## config.mk

```make
export PLATFORM = asap7
export DESIGN_NAME = axis_width_conv_narrow_wide
export DESIGN_NICKNAME = d
export VERILOG_FILES = /design/src/rtl/axis_width_conv_narrow_wide.sv
export SDC_FILE = /design/constraint.sdc
export NUM_CORES = 1
export LEC_CHECK = 0
export BUFFER_PORTS_ARGS = -buffer_cell BUFx3_ASAP7_75t_R
export CORE_UTILIZATION = 40
export CORNER = TC
export DETAILED_ROUTE_END_ITERATION = 7
export PLACE_DENSITY = 0.68
export SLEW_MARGIN = 40
export SYNTH_ARGS = -nofsm -noshare
export SYNTH_HDL_FRONTEND = slang
export SYNTH_SLANG_ARGS = --single-unit
```

## constraint.sdc

```tcl
# times in ps, capacitances in fF
create_clock -name clk -period 370 [get_ports clk]
set_input_delay 18.5 -clock clk [delete_from_list [all_inputs] [get_ports clk]]
set_output_delay 18.5 -clock clk [all_outputs]
set_load 2 [all_outputs]
```

## src/rtl/axis_width_conv_narrow_wide.sv

```systemverilog
// Packs a narrow M-bit tnext-style stream into N-bit words (first beat in the MSBs).
// A tfirst beat arriving mid-word flushes the partial word zero-padded before it is consumed.
module axis_width_conv_narrow_wide #(
  parameter int N = 8,
  parameter int M = 4
) (
  input  logic         clk,
  input  logic         rst,
  output logic         s_axis_tnext,
  input  logic [M-1:0] s_axis_tdata,
  input  logic         s_axis_tfirst,
  input  logic         s_axis_tvalid,
  input  logic         m_axis_tnext,
  output logic [N-1:0] m_axis_tdata,
  output logic         m_axis_tfirst,
  output logic         m_axis_tvalid
);

  localparam int K     = N / M;
  localparam int CNT_W = (K >= 2) ? $clog2(K) : 1;
  localparam logic [CNT_W-1:0] CNT_LAST = CNT_W'(K - 1);

  if (M < 1 || (N % M) != 0 || K < 2) begin : g_param_check
    $error("axis_width_conv_narrow_wide: N must be K*M with K >= 2");
  end

  logic [N-1:0]     acc_q, acc_d;
  logic [CNT_W-1:0] cnt_q, cnt_d;
  logic             acc_first_q, acc_first_d;
  logic [N-1:0]     out_data_q, out_data_d;
  logic             out_first_q, out_first_d;
  logic             out_valid_q, out_valid_d;

  logic         out_free;
  logic         is_flush;
  logic         is_complete;
  logic         is_fill;
  logic         load;
  logic [N-1:0] lane_bits;

  // Handshake: a beat moves on s_axis_tvalid && s_axis_tnext, a word on
  // m_axis_tvalid && m_axis_tnext; both tnext strobes act as FWFT read-enables.
  always_comb begin
    out_free    = !out_valid_q || m_axis_tnext;
    is_flush    = s_axis_tvalid && s_axis_tfirst && (cnt_q != '0);
    is_complete = s_axis_tvalid && !is_flush && (cnt_q == CNT_LAST);
    is_fill     = s_axis_tvalid && !is_flush && !is_complete;
    load        = (is_flush || is_complete) && out_free;
    // Incoming beat placed in lane cnt; unfilled accumulator lanes are always zero.
    lane_bits   = {s_axis_tdata, {(N-M){1'b0}}} >> (M * int'(cnt_q));

    s_axis_tnext = !rst && (is_fill || (is_complete && out_free));

    acc_d       = acc_q;
    cnt_d       = cnt_q;
    acc_first_d = acc_first_q;
    out_data_d  = out_data_q;
    out_first_d = out_first_q;
    out_valid_d = out_valid_q;

    if (is_fill) begin
      acc_d = acc_q | lane_bits;
      cnt_d = cnt_q + CNT_W'(1);
      if (cnt_q == '0) begin
        acc_first_d = s_axis_tfirst;
      end
    end else if (load) begin
      acc_d       = '0;
      cnt_d       = '0;
      acc_first_d = 1'b0;
    end

    if (load) begin
      // A flushed word leaves the tfirst beat for the next cycle, so no lane merge.
      out_data_d  = is_complete ? (acc_q | lane_bits) : acc_q;
      out_first_d = acc_first_q;
      out_valid_d = 1'b1;
    end else if (m_axis_tnext) begin
      out_valid_d = 1'b0;
    end
  end

  always_ff @(posedge clk) begin
    if (rst) begin
      acc_q       <= '0;
      cnt_q       <= '0;
      acc_first_q <= 1'b0;
      out_data_q  <= '0;
      out_first_q <= 1'b0;
      out_valid_q <= 1'b0;
    end else begin
      acc_q       <= acc_d;
      cnt_q       <= cnt_d;
      acc_first_q <= acc_first_d;
      out_data_q  <= out_data_d;
      out_first_q <= out_first_d;
      out_valid_q <= out_valid_d;
    end
  end

  assign m_axis_tdata  = out_data_q;
  assign m_axis_tfirst = out_first_q;
  assign m_axis_tvalid = out_valid_q;

endmodule

```

# Word level (Yosys, flattened, before mapping)
# Cells that the tools add are included.
# word_totals
regBits	20
out_inout_bits	11
elab_cells	37
# classes
addsub	1
eq_ne	1
shifts	1
n_mux	9
n_bitwise	1
reduce_logical	18
# op_table
operator	count
2-to-1 mux 8 bit	3
logical AND 1 bit	8
OR 8 bit	1
>> shifter 8 x 3 -> 8 bit	1
2-to-1 mux 1 bit	6
logical NOT 1 bit	4
nonzero test 2 bit	2
logical OR 1 bit	3
inequality test 2 bit, second input constant	1
AND reduction 2 bit	1
adder 1 bit, second input constant	1

# Logic depth before layout (Yosys ltp)
# depth
depth_word	9
mapped_depth	5

# Least setup slack after synthesis
# No wires, ideal clock.
# synth_timing
path_type	register to register
start	reg out_valid_q, in the netlist m_axis_tvalid
end	reg cnt_q
setup_time_ps	21.3
t_arrival_ps	158.5
slack_ps	190.2
stages_incl_launch_ff	6
n_path_buf	2
synth_period_minus_slack_ps	179.8
cell_sequence	DFFHQNx1 > OR2x2 > BUFx6f > AO31x2 > BUFx6f > AOI21x1
# synth_via
elab_chain_cells	4
# synth_rtl
item	line_no	text
start: declaration	32	logic out_valid_q, out_valid_d;
start signal: assignment	97	out_valid_q <= out_valid_d;
logical NOT 1 bit	44	out_free = !out_valid_q || m_axis_tnext;
logical OR 1 bit	44	
logical AND 1 bit	48	load = (is_flush || is_complete) && out_free;
nonzero test 2 bit (no line)	-	
end signal: assignment	93	cnt_q <= cnt_d;
end: declaration	28	logic [CNT_W-1:0] cnt_q, cnt_d;
# No other way between the ends.
# A chain may end at the register's enable or synchronous reset.

# Final worst setup path
# layout_timing
start	reg cnt_q
end	out s_axis_tnext
# layout_via
elab_chain_cells	8
word_cells_on_any_way	9
# layout_rtl
item	line_no	text
logical AND 1 bit	45	is_flush = s_axis_tvalid && s_axis_tfirst && (cnt_q != '0);
logical NOT 1 bit	46, 47	
logical AND 1 bit	46, 47	
logical AND 1 bit	46	is_complete = s_axis_tvalid && !is_flush && (cnt_q == CNT_LAST);
logical NOT 1 bit	47	is_fill = s_axis_tvalid && !is_flush && !is_complete;
logical AND 1 bit	47	
logical OR 1 bit (*)	52	s_axis_tnext = !rst && (is_fill || (is_complete && out_free));
logical AND 1 bit (*)	52	
end: declaration	9	output logic s_axis_tnext,
# Mark *: on every way between the ends. The rest lies on a longest branch, timed or not.

==> results.cfg <==
[status]
status = completed

[detailed_routing]
wl_um = 206
wirelength_m2_um = 86
drc = 0
wl_per_cell_um = 1.32
wl_m3_um = 95
vias_per_cell = 5.40
firstDrtPassIters = 2
num_vias = 842
drt_iter0_drc = 26
drtAntennaViolNets = 0
wl_m4_um = 17

[pwr]
power_density_mw_per_mm2 = 7360
irDropWorstVdd_uv = 3030
leakage_nw = 12.7
p_total_mw = 0.121

[sta]
setup_tns_ps = 0
clock.fmax_mhz = 3890
hold_violations = 0
rsz0062_at_grt = no
setup_violations = 0
slew_headroom = 0.703
finalCritPeriodShare = 0.695
min_period_ps = 257
clock_skew_ps = 3.55
finalMaxSlewViolations = 0
worstMarginPinSlew_ps = 95.1

[synthesis]
ys_warn_count = 1
synth.cell_area_um2 = 13.4
synth_cell_type_count = 20
syn_area_per_cell_um2 = 0.148
synth_seq_cells = 20
syn_nets = 100
synthCells = 91
synth-seq-area-share = 0.434

[floorplan]
rows = 21
dieArea_um2 = 60.7
ioPinCount = 20
start_util = 0.414
die_x_um = 7.79
core_area_um2 = 32.5
fp.dieH_um = 7.79

[global_routing]
grt_max_degree = 14
grt_remaining_overflow = 0
grt_pass1_wl_um = 370
grt_pass1_vias = 890
grt_use_total = 0.0479

[setup_path]
critPathLaunchType = flip-flop
endpoint_kind = primary output
reg2reg_from = cnt_q
cp_cell_sequence = AND2x2 > INVx1 > AOI21x1 > BUFx3
r2r_end = acc_q[5]
critPathKind = flip-flop to primary output
critPathArrivalTime_ps = 239
rrSetupSlack_ps = 162
cp_top_family = flip-flops
path_max_fanout = 11
cp_slowest_stage_delay_ps = 93
reg2reg_depth = 3
path_buf_inv = 2
crit_slowest_cell = DFFHQNx1
worstPathRequired_ps = 352

[finish]
drive_gt1_frac = 0.412
syn_to_final_growth_pct = 22.6
layout_common_cells = DFFHQNx1 (20), BUFx3 (19), INVx1 (16), AOI211x1 (9), BUFx2 (9)
diodes = 0
fin_nets = 125
fill_cells = 176
mostFrequentLayoutCell = DFFHQNx1

[clock_tree]
cts_root_buffer = BUFx2
clkSlewWorstSetupHoldPaths_ps = 32
cts_buffers = 3
ctsResizeCount = 0
cts.sinks = 20
clk_latency_ps = 45
clockBufferDepth = 2
tritoncts = done
htree_num_levels = 1

[placed_design]
post-dp-hpwl_um = 161
globalplace.congestion = 0.481
io_buffers = 19

[worst_hold_path]
holdPathStages = 4
hp-start = s_axis_tdata[0]
hold_end = acc_q[4]
hp-class = primary input to flip-flop

[flow_run]
maxCapViolCount = 0
==> how the worst max path moves through the flow <==
stage,start,endpoint,slack (ps),depth (start not counted)
floorplan,m_axis_tvalid,cnt_q,190,5
finish,cnt_q,s_axis_tnext,113,4
detailed placement,cnt_q,acc_q[6],164,3
CTS,cnt_q,s_axis_tnext,111,4
global route,cnt_q,s_axis_tnext,102,4
global placement,cnt_q,acc_q[5],166,3
==> power breakdown <==
group | total, mW | leakage [nW] | internal, mW | switching, mW
Sequential | 0.0711 | 4.45 | 0.0681 | 0.00295
Clock | 0.0263 | 0.205 | 0.00850 | 0.0179
Combinational | 0.0237 | 8.08 | 0.0116 | 0.0121
==> area by class of cell <==
type | instances | area, µm² | area share
clock buffers | 3 | 0.219 | 0.0133
repair buffers | 25 | 2.10 | 0.128
multi-input cells | 49 | 6.33 | 0.384
well taps | 42 | 1.22 | 0.0744
flip-flops and latches | 20 | 5.83 | 0.354
inverters | 17 | 0.758 | 0.0461
==> sequential cells by signal (all words and copies together) (netlist names) <==
signal,flops
acc_q,8
m_axis_tdata,8
acc_first_q,1
cnt_q,1
m_axis_tfirst,1
m_axis_tvalid,1
==> stage by stage <==
stage          instance area, µm²   util  cells  hold WS, ps  worst slack (ps)
6_report                     16.5  0.507    156         9.49               113
5_1_grt                      16.5  0.507    156         8.51               102
4_1_cts                      16.5  0.507    156         8.01               111
3_5_place_dp                 15.8  0.487    147         46.6               164
3_3_place_gp                 15.8  0.487    147         46.2               166
2_1_floorplan                13.4      -     91         14.2               190
==> cells in the mapped netlist, drive strengths merged <==
cell / instances / area [µm²]
OR4: 1 / 0.102
AO21: 1 / 0.0875
OA21: 5 / 0.510
AOI21: 7 / 0.816
OA31: 4 / 0.875
AO31: 2 / 0.467
BUF: 5 / 0.510
AND3: 1 / 0.102
NAND2: 5 / 0.437
OR2: 1 / 0.0875
OR3: 1 / 0.102
AOI211: 9 / 1.57
INV: 17 / 0.758
AND4: 5 / 0.554
DFFHQN: 20 / 5.83
NOR2: 6 / 0.525
AND2: 1 / 0.0875
==> layer usage <==
metal / vias up / track usage / part of all wire
M3: 27 / 0.0905 / 0.46
M4: 12 / 0.0224 / 0.083
M6: 0 / 0 / 0
M5: 0 / 0.0160 / 0.034
M7: - / 0 / 0
M2: 449 / 0.106 / 0.42
M1: 354 / - / -
==> cells by family (layout without fill, tap and decap cells) <==
| kind of cell | after synthesis | after routing | synth area share |
|---|---|---|---|
| compound gates | 28 | 28 | 0.322 |
| buf+inv | 22 | 45 | 0.0945 |
| flops | 20 | 20 | 0.434 |
| simple gates | 21 | 21 | 0.149 |
==> repair_timing <==
action                                 in CTS  in global routing
hold buffers                                6                  0
setup buffers                               0                  0
endpoints found under the hold margin      15                  0
==> tightest hold or removal path, stage by stage <==
cell	delay (ps)
BUFx2	15
BUFx3	17
NAND2x1	12
AOI21x1	9
(Power assumes the default switching activity.)
